===== src/rtl/ex_seq_pkg.sv =====
// Shared constants and types for the ID/EX control sequencer.
// Control-word bit positions, FSM state encoding and multi-cycle counter width.
package ex_seq_pkg;

  localparam int CTRL_REG_WRITE  = 0;
  localparam int CTRL_MEM_READ   = 1;
  localparam int CTRL_MEM_WRITE  = 2;
  localparam int CTRL_BRANCH     = 3;
  localparam int CTRL_MULTICYCLE = 4;

  localparam int MC_CNT_W = 4;

  typedef enum logic {
    RUN  = 1'b0,
    BUSY = 1'b1
  } state_t;

endpackage


===== src/rtl/load_use_detect.sv =====
// Combinational load-use hazard compare between the load in EX and the instruction in ID.
// x0 never produces a hazard since it is never really written.
module load_use_detect (
  input  logic       ex_valid,
  input  logic       ex_mem_read,
  input  logic [4:0] ex_rd,
  input  logic       id_valid,
  input  logic [4:0] id_rs1,
  input  logic [4:0] id_rs2,
  input  logic       id_uses_rs1,
  input  logic       id_uses_rs2,
  output logic       lu
);

  logic w_rs1_hit;
  logic w_rs2_hit;

  assign w_rs1_hit = id_uses_rs1 && (id_rs1 == ex_rd);
  assign w_rs2_hit = id_uses_rs2 && (id_rs2 == ex_rd);

  assign lu = ex_valid && ex_mem_read && (ex_rd != 5'd0) && id_valid
              && (w_rs1_hit || w_rs2_hit);

endmodule


===== src/rtl/ex_stage_sequencer.sv =====
// ID/EX control register with load-use bubble insertion, multi-cycle EX hold and branch squash.
// Stalls are combinational from state and current inputs; the ID/EX register is the only output state.
module ex_stage_sequencer
  import ex_seq_pkg::*;
#(
  parameter int MC_CYCLES = 4
) (
  input  logic        clk,
  input  logic        rst_n,
  input  logic        id_valid,
  input  logic [31:0] id_control,
  input  logic [4:0]  id_rs1,
  input  logic [4:0]  id_rs2,
  input  logic [4:0]  id_rd,
  input  logic        id_uses_rs1,
  input  logic        id_uses_rs2,
  input  logic        ex_flush,
  output logic [31:0] control_out,
  output logic [4:0]  ex_rd,
  output logic        ex_valid,
  output logic        stall_if,
  output logic        stall_id
);

  localparam logic [MC_CNT_W-1:0] MC_RELOAD = MC_CNT_W'(MC_CYCLES - 2);

  state_t              r_state;
  logic [MC_CNT_W-1:0] r_cnt;
  logic [31:0]         r_ctrl;
  logic [4:0]          r_rd;
  logic                r_vld;

  state_t              w_state_nxt;
  logic [MC_CNT_W-1:0] w_cnt_nxt;
  logic [31:0]         w_ctrl_nxt;
  logic [4:0]          w_rd_nxt;
  logic                w_vld_nxt;
  logic                w_stall;
  logic                w_lu;

  load_use_detect u_lu (
    .ex_valid    (r_vld),
    .ex_mem_read (r_ctrl[CTRL_MEM_READ]),
    .ex_rd       (r_rd),
    .id_valid    (id_valid),
    .id_rs1      (id_rs1),
    .id_rs2      (id_rs2),
    .id_uses_rs1 (id_uses_rs1),
    .id_uses_rs2 (id_uses_rs2),
    .lu          (w_lu)
  );

  always_comb begin
    w_state_nxt = r_state;
    w_cnt_nxt   = r_cnt;
    w_ctrl_nxt  = r_ctrl;
    w_rd_nxt    = r_rd;
    w_vld_nxt   = r_vld;
    w_stall     = 1'b0;
    case (r_state)
      RUN: begin
        if (ex_flush) begin
          w_ctrl_nxt = '0;
          w_rd_nxt   = '0;
          w_vld_nxt  = 1'b0;
        end else if (w_lu) begin
          w_ctrl_nxt = '0;
          w_rd_nxt   = '0;
          w_vld_nxt  = 1'b0;
          w_stall    = 1'b1;
        end else begin
          w_ctrl_nxt = id_valid ? id_control : '0;
          w_rd_nxt   = id_valid ? id_rd : '0;
          w_vld_nxt  = id_valid;
          // Only a fresh load arms BUSY; a MULTICYCLE word still resident after BUSY does not.
          if (id_valid && id_control[CTRL_MULTICYCLE]) begin
            w_state_nxt = BUSY;
            w_cnt_nxt   = MC_RELOAD;
          end
        end
      end
      BUSY: begin
        w_stall = 1'b1;
        if (r_cnt == '0) begin
          w_state_nxt = RUN;
        end else begin
          w_cnt_nxt = r_cnt - 1'b1;
        end
      end
      default: begin
        w_state_nxt = RUN;
        w_cnt_nxt   = '0;
      end
    endcase
  end

  always_ff @(posedge clk) begin
    if (!rst_n) begin
      r_state <= RUN;
      r_cnt   <= '0;
      r_ctrl  <= '0;
      r_rd    <= '0;
      r_vld   <= 1'b0;
    end else begin
      r_state <= w_state_nxt;
      r_cnt   <= w_cnt_nxt;
      r_ctrl  <= w_ctrl_nxt;
      r_rd    <= w_rd_nxt;
      r_vld   <= w_vld_nxt;
    end
  end

  assign control_out = r_ctrl;
  assign ex_rd       = r_rd;
  assign ex_valid    = r_vld;
  assign stall_if    = w_stall;
  assign stall_id    = w_stall;

  a_no_flush_in_busy: assert property (@(posedge clk) disable iff (!rst_n)
    !(r_state == BUSY && ex_flush));

  a_stalls_match: assert property (@(posedge clk) stall_if == stall_id);

endmodule


===== config.mk =====
export PLATFORM = ihp-sg13g2
export DESIGN_NAME = ex_stage_sequencer
export DESIGN_NICKNAME = d
export VERILOG_FILES = /design/src/rtl/ex_seq_pkg.sv /design/src/rtl/load_use_detect.sv /design/src/rtl/ex_stage_sequencer.sv
export SDC_FILE = /design/constraint.sdc
export NUM_CORES = 1
export LEC_CHECK = 0
export ABC_CLOCK_PERIOD_IN_PS = 1300
export BUFFER_PORTS_ARGS = -buffer_cell sg13g2_buf_2
export CORE_ASPECT_RATIO = 1.75
export CORE_MARGIN = 22
export CORE_UTILIZATION = 49
export CTS_CLUSTER_DIAMETER = 120
export DETAILED_ROUTE_END_ITERATION = 7
export GPL_ROUTABILITY_DRIVEN = 0
export PLACE_DENSITY = 0.81
export SETUP_SLACK_MARGIN = 0.2
export SYNTH_ARGS = -nofsm -noshare
export SYNTH_HDL_FRONTEND = slang
export SYNTH_SLANG_ARGS = --single-unit

===== constraint.sdc =====
create_clock -name clk -period 1.3 [get_ports clk]
set_input_delay 0.195 -clock clk [delete_from_list [all_inputs] [get_ports clk]]
set_output_delay 0.195 -clock clk [all_outputs]
set_load 0.01 [all_outputs]

===== ihp-sg13g2_excerpts/config.mk =====
# Some lines of ihp-sg13g2/config.mk
# The design's config.mk overrides what is set with ?=.
export DONT_USE_CELLS += \
sg13g2_lgcp_1 \
sg13g2_sighold \
sg13g2_slgcp_1 \
sg13g2_dfrbp_2
export IO_PLACER_V ?= Metal2
export IO_PLACER_H ?= Metal3
export MIN_ROUTING_LAYER    ?= Metal2
export MAX_ROUTING_LAYER    ?= Metal5

===== ihp-sg13g2_excerpts/tech.lef =====
# Some lines of ihp-sg13g2/lef/sg13g2_tech.lef
LAYER Metal2
  TYPE ROUTING ;
  DIRECTION VERTICAL ;
  PITCH 0.48 ;
  WIDTH 0.20 ;
END Metal2
LAYER Metal3
  TYPE ROUTING ;
  DIRECTION HORIZONTAL ;
  PITCH 0.42 ;
  WIDTH 0.20 ;
END Metal3
LAYER Metal4
  TYPE ROUTING ;
  DIRECTION VERTICAL ;
  PITCH 0.48 ;
  WIDTH 0.20 ;
END Metal4
LAYER Metal5
  TYPE ROUTING ;
  DIRECTION HORIZONTAL ;
  PITCH 0.42 ;
  WIDTH 0.20 ;
END Metal5
# Some lines of ihp-sg13g2/lef/sg13g2_stdcell.lef
SITE CoreSite
  CLASS CORE ;
  SIZE 0.48 BY 3.78 ;
END CoreSite

===== ihp-sg13g2_excerpts/setRC.tcl =====
# Some lines of ihp-sg13g2/setRC.tcl
# kohm/um and pF/um, for estimates until the routed wires are extracted.
set_layer_rc -layer Metal2 -resistance 2.53519E-03 -capacitance 1.69121E-04
set_layer_rc -layer Metal3 -resistance 1.54329E-03 -capacitance 1.82832E-04
set_layer_rc -layer Metal4 -resistance 6.31424E-04 -capacitance 1.66454E-04
set_layer_rc -layer Metal5 -resistance 6.84051E-04 -capacitance 8.57431E-05
set_wire_rc -signal -resistance 2.07259E-03 -capacitance 1.73072E-04
set_wire_rc -clock -resistance 2.48603E-03 -capacitance 1.44812E-04

===== ihp-sg13g2_excerpts/cells.lib =====
/* Excerpt of the cell library that the flow read, with its values unchanged. Cells: for some kinds
   of gate, the type with the most instances after synthesis. Some cells of the worst setup path
   after synthesis are included. Some of that path's arcs have their delay table, with only the
   index points near the path's slews and loads. Where several tables fit an arc's edges, the
   slowest sets its delay; tables that set no delay on this path are left out. Other cells,
   attributes and tables are omitted. */
/* ihp-sg13g2/lib/sg13g2_stdcell_typ_1p20V_25C.lib */
library (sg13g2_stdcell_typ_1p20V_25C) {
  delay_model : table_lookup;
  capacitive_load_unit (1,pf);
  leakage_power_unit : "1pW";
  time_unit : "1ns";
  voltage_unit : "1V";
  input_threshold_pct_fall : 50;
  input_threshold_pct_rise : 50;
  nom_temperature : 25;
  nom_voltage : 1.2;
  output_threshold_pct_fall : 50;
  output_threshold_pct_rise : 50;
  slew_lower_threshold_pct_fall : 20;
  slew_lower_threshold_pct_rise : 20;
  slew_upper_threshold_pct_fall : 80;
  slew_upper_threshold_pct_rise : 80;
  operating_conditions (sg13g2_stdcell_typ_1p20V_25C) {
    process : 1;
    temperature : 25;
    voltage : 1.2;
  }
  lu_table_template (TIMING_DELAY_7x7ds1) {
    variable_1 : input_net_transition;
    variable_2 : total_output_net_capacitance;
  }
  cell (sg13g2_a22oi_1) {
    area : 10.8486;
    pin (Y) {
      direction : "output";
      function : "!((A1*A2)+(B1*B2))";
      timing () {
        related_pin : "B1";
        timing_sense : negative_unate;
        timing_type : combinational;
        when : "(A1 * !A2)";
        cell_fall (TIMING_DELAY_7x7ds1) {
          index_1 ("0.0966, 0.174, 0.3294");
          index_2 ("0.001, 0.0234");
          values ( \
            "0.0650739, 0.169775", \
            "0.0807496, 0.201356", \
            "0.101953, 0.253105" \
          );
        }
      }
    }
    pin (A1) {
      direction : "input";
      capacitance : 0.00310361;
    }
    pin (A2) {
      direction : "input";
      capacitance : 0.00309569;
    }
    pin (B1) {
      direction : "input";
      capacitance : 0.00303787;
    }
    pin (B2) {
      direction : "input";
      capacitance : 0.00301539;
    }
  }
  cell (sg13g2_buf_1) {
    area : 7.2576;
    cell_leakage_power : 110.317;
    pin (X) {
      direction : "output";
      function : "A";
    }
    pin (A) {
      direction : "input";
      capacitance : 0.00226339;
    }
  }
  cell (sg13g2_buf_4) {
    area : 14.5152;
    pin (X) {
      direction : "output";
      function : "A";
      timing () {
        related_pin : "A";
        timing_sense : positive_unate;
        timing_type : combinational;
        cell_rise (TIMING_DELAY_7x7ds1) {
          index_1 ("0.0966, 0.174, 0.3294");
          index_2 ("0.001, 0.0936");
          values ( \
            "0.112562, 0.189354", \
            "0.142069, 0.221334", \
            "0.186016, 0.270647" \
          );
        }
      }
    }
    pin (A) {
      direction : "input";
      capacitance : 0.00370215;
    }
  }
  cell (sg13g2_dfrbpq_1) {
    area : 48.9888;
    cell_leakage_power : 510.516;
    pin (Q) {
      direction : "output";
      function : "IQ";
      timing () {
        related_pin : "CLK";
        timing_sense : non_unate;
        timing_type : rising_edge;
        cell_fall (TIMING_DELAY_7x7ds1) {
          index_1 ("0.0186, 0.0966, 0.174");
          index_2 ("0.0234, 0.039, 0.0648");
          values ( \
            "0.209118, 0.243731, 0.300859", \
            "0.246853, 0.281603, 0.338701", \
            "0.272107, 0.306819, 0.363899" \
          );
        }
      }
    }
    pin (CLK) {
      direction : "input";
      capacitance : 0.00276968;
    }
    pin (D) {
      direction : "input";
      capacitance : 0.00141962;
    }
    pin (RESET_B) {
      direction : "input";
      capacitance : 0.00508666;
    }
    ff (IQ,IQN) {
      clear : "RESET_B'";
      clocked_on : "CLK";
      next_state : "D";
    }
  }
  cell (sg13g2_nand2_1) {
    area : 7.2576;
    cell_leakage_power : 81.2456;
    pin (Y) {
      direction : "output";
      function : "!(A*B)";
    }
    pin (A) {
      direction : "input";
      capacitance : 0.00288593;
    }
    pin (B) {
      direction : "input";
      capacitance : 0.00297812;
    }
  }
  cell (sg13g2_o21ai_1) {
    area : 9.072;
    cell_leakage_power : 126.64;
    pin (Y) {
      direction : "output";
      function : "!((A1+A2)*B1)";
      timing () {
        related_pin : "A1";
        timing_sense : negative_unate;
        timing_type : combinational;
        cell_rise (TIMING_DELAY_7x7ds1) {
          index_1 ("0.0966, 0.174");
          index_2 ("0.001, 0.0234, 0.039");
          values ( \
            "0.0953483, 0.256032, 0.363672", \
            "0.113884, 0.283765, 0.391799" \
          );
        }
      }
    }
    pin (A1) {
      direction : "input";
      capacitance : 0.00337155;
    }
    pin (A2) {
      direction : "input";
      capacitance : 0.0033406;
    }
    pin (B1) {
      direction : "input";
      capacitance : 0.00320963;
    }
  }
  cell (sg13g2_xor2_1) {
    area : 14.5152;
    cell_leakage_power : 184.817;
    pin (X) {
      direction : "output";
      function : "(A^B)";
      timing () {
        related_pin : "A";
        timing_sense : positive_unate;
        timing_type : combinational;
        when : "!B";
        cell_fall (TIMING_DELAY_7x7ds1) {
          index_1 ("0.0186, 0.0966, 0.174");
          index_2 ("0.001, 0.0234");
          values ( \
            "0.0876569, 0.14919", \
            "0.116582, 0.179129", \
            "0.136023, 0.200303" \
          );
        }
      }
    }
    pin (A) {
      direction : "input";
      capacitance : 0.00574527;
    }
    pin (B) {
      direction : "input";
      capacitance : 0.00513561;
    }
  }
}

# --- The excerpt's cells in the synthesized netlist ---
synth_cell_usage:
  columns: ["cell", "n", "total_area_um2"]
  rows:
  - ["nand2_1", 76, 551.6]
  - ["dfrbpq_1", 43, 2106.5]
  - ["o21ai_1", 41, 372.0]
  - ["buf_1", 11, 79.8]
  - ["xor2_1", 9, 130.6]
  - ["buf_4", 1, 14.5]
  - ["a22oi_1", 1, 10.8]
  - ["types not in the excerpt (20)", 38, 419.1]
  - ["all cells", 220, 3685.0]

# --- Worst setup path after synthesis, arc by arc ---
# Ideal clock, no wire load.
synth_launch:
  kind: "register to register"
  launch_clock_arrival_ns: 0.0000
synth_arcs:
  columns: ["cell", "arc", "edges", "input_slew_ns", "output_load_pF", "arc_delay_ns"]
  rows:
  - ["dfrbpq_1", "CLK to Q", "rise to fall", 0.0000, 0.0275, 0.2092]
  - ["xor2_1", "A to X", "fall to fall", 0.0908, 0.0030, 0.1201]
  - ["nor4_1", "A to Y", "fall to rise", 0.0501, 0.0032, 0.1520]
  - ["a22oi_1", "B1 to Y", "rise to fall", 0.1186, 0.0126, 0.1263]
  - ["o21ai_1", "A1 to Y", "fall to rise", 0.1057, 0.0065, 0.1374]
  - ["buf_4", "A to X", "rise to rise", 0.1093, 0.0451, 0.1542]
  - ["buf_8", "A to X", "rise to rise", 0.0636, 0.0346, 0.0910]
  - ["o21ai_1", "A1 to Y", "rise to fall", 0.0325, 0.0014, 0.0530]
synth_capture:
  t_arrival_ns: 1.0431
  required_ns: 1.1784
  path_slack_ns: 0.1353

==> metrics.txt <==
Final Cycle Share 106%; proportion of synthesized area in mux cells less than 1%; synth top area cells dfrbpq_1 57%, nand2_1 15%, o21ai_1 10%; Mapped Cells 220; synth unique cells 27; Reg power frac 70.0%; failing checks setup timing; Seq/Total Area, Yosys roughly 57%; Most used DFF post-synth dfrbpq_1; worst skew pair latency 0.23 ns; final setup fails 23; Max Fclk just over 700 MHz; Well Taps 0; power per cell area 519 nW/µm²; Total GRT Usage under 10%; Routed WL 8.70 mm; outcome complete, but fails checks; maxcap violations 0; Num Clock Sinks 43; width of the die approximately 110 µm; share of layout cells above drive strength 1 ~30%; CTS tree built; core area about 7400 µm²; DR vias/cell ~5; Internal 2.22 mW; level count of the clock H-tree 3; CP arrival 1.19 ns; Worst Hold Class in -> reg; largest family of logic cells by synthesized area simple AND/OR/NAND/NOR gates; Initial Utilization between 40% and 50%; routed vias approximately 1900; Startpoint Class register; Clock power frac 21.1%; global route overflow 0; most used cell, CP buf_2; synthesized area around 3700 µm²; max-fanout violation count 0; I/O pin cnt slightly above 90; Yosys reg bits 43; largest net degree at the start of global routing 9; fin crit period about 1.4 ns; drt pass-1 iters 4; complex-gate fraction of the synthesized area between 10% and 20%; xor/xnor cell area share of the yosys netlist under 10%; Metal3 wire len about 3.3 mm; Final Max Slew Viols 0; Non-Filler Instances approximately 380; clock buffer depth 2; # placed instances between 300 and 400; crit end category output port; Required @ worst endpoint 1.11 ns; Root Buffer buf_4; number of fill cells in the layout 392; simple-gate share of the synthesized area between 20% and 30%; Combinational Power Share around 8.9%; Cell Chain, Critical Path xor2_1, nor4_2, a22oi_1, buf_2, nor3_2, or2_1, buf_2; worst setup path category reg -> out; wire length per cell 22.7 µm; Yosys top cell by area dfrbpq_1; Post-DRT Antenna Nets 0; Core Rows 30; wire length of the first global-routing pass between 10 and 15 mm; Slowest Stage Delay on Critical Path about 0.21 ns; NumNets Final between 400 and 500; WL Metal2 5.32 mm; port buffer count 92; fin util 69.1%; YS warnings 1; Remaining DRCs 0; Slew HR 90.6%; vias in the first global route roughly 1900; IR drop worst, VDD ~0.0063 V; Hold Vio Cnt, Final 0; initial antenna violation count 0; Crit Path Max Fanout 4; detailed router's first-iteration violation count between 60 and 70; CTS buffer count 9; Tightest Pin Transition 0.236 ns; Metal4 Wirelength around 130 µm; total die area 17400 µm²; RSZ-0062 raised after global routing yes; final setup margin -0.0820 ns; slowest CP cell dfrbpq_2; CTS clk-pin slew, worst paths around 0.04 ns; hpwl dp roughly 7 mm; die span in y approximately 160 µm; switching part of the total between 15 and 20%; Layout area overhead 38.7%; Static Leak approximately 170 nW; NetSw about 0.44 mW; # diodes 0; syn_area_per_cell between 15 and 20 µm²; area share of the largest cell type after synthesis 57.2%; Clock Skews 0.00388 ns
-- cells in the mapped netlist, drive strengths merged, types with 2 or more instances --
cell,count
nor4,4
nor3,2
and2,4
nand2,76
a21o,2
dfrbpq,43
a21oi,3
inv,4
or2,2
o21ai,41
nor2,4
buf,15
xnor2,2
xor2,9
-- final timing paths --
check	to	slack [ns]	cells after the start	startpoint
worst max-delay path	stall_id	-0.08	7	ex_rd[2]
worst min-delay path	control_out[1]	0.13	3	id_control[1]
worst max register to register	ex_rd[3]	-0.02	8	ex_rd[3]
worst min register to register	control_out[27]	0.28	2	control_out[27]
-- placed cells by master (no fill, tap or decap), types with 2 or more instances in the layout --
master    count
buf_2        96
nand2_1      76
tiehi        43
o21ai_1      41
dfrbpq_1     38
buf_1        26
xor2_1        9
inv_1         9
buf_4         9
dfrbpq_2      5
and2_1        4
nor2_1        4
nor4_2        2
xnor2_1       2
or2_1         2
a21oi_1       2
nor4_1        2
a21o_1        2
-- power groups by stage --
stage / registers, mW / clock network [mW] / logic, mW
global placement: 1.88 / 0 / 0.222
finish: 1.86 / 0.560 / 0.235
floorplan: 1.88 / 0 / 0.111
detailed placement: 1.88 / 0 / 0.226
CTS: 1.86 / 0.577 / 0.233
global route: 1.86 / 0.630 / 0.259
-- critical path: cells and delay by family, from the launching register on --
| family | cells | cell delay [ns] |
|---|---|---|
| compound gates | 1 | 0.10 |
| xor+xnor | 1 | 0.12 |
| buf+inv | 2 | 0.20 |
| flops | 1 | 0.21 |
| simple gates | 3 | 0.33 |
-- cell type report --
class                           instances  area, µm²  area share, %
Sequential cell                        43       2120           41.4
Multi-Input combinational cell        157       1420           27.8
Timing Repair Buffer                  123       1080           21.2
Tie cell                               43        312           6.10
Clock buffer                            9        131           2.56
Clock inverter                          5       27.2          0.532
Inverter                                4       21.8          0.426
-- metal layers --
layer / part of all wire, % / GRT usage [%] / vias up
Metal4: 1.5 / 0 / 0
Metal1: - / - / 1040
Metal2: 61 / 21.0 / 843
Metal3: 37 / 8.96 / 26
Metal5: 0 / 0 / -
-- what timing repair did --
action / 4_1_cts / 5_1_grt
cloned: 0 / 0
endpoints found under the setup margin: 43 / 45
pin swaps: 7 / 4
hold buffers: 0 / 0
setup buffers: 8 / 2
resized for setup: 4 / 0
-- kinds of logic (layout without fill, tap and decap cells) --
kind of cell | count (synthesis) | count (layout)
multiplexers | 1 | 1
XOR/XNOR | 11 | 11
AO/OA/AOI/OAI | 48 | 48
flip-flops | 43 | 43
buffers and inverters | 19 | 141
other | 1 | 43
AND/OR/NAND/NOR | 97 | 97
-- flip-flops by register name (all words and copies together), names as in the netlist --
register	count
r_cnt	4
ex_rd	5
ex_valid	1
control_out	32
r_state	1
-- stage by stage --
step / hold slack (ns) / instance area, µm² / power, mW / TNS [ns] / setup WS [ns]
after detailed placement: 0.274 / 4860 / 2.11 / 0 / 0.0445
after global placement: 0.270 / 4860 / 2.10 / 0 / 0.0536
after global routing: 0.117 / 5110 / 2.75 / -3.54 / -0.158
final: 0.131 / 5110 / 2.65 / -0.316 / -0.0820
after CTS: 0.125 / 5100 / 2.67 / -0.153 / -0.0737
after floorplan: 0.262 / 4000 / 2.00 / 0 / 0.187
(Power assumes the default switching activity.)
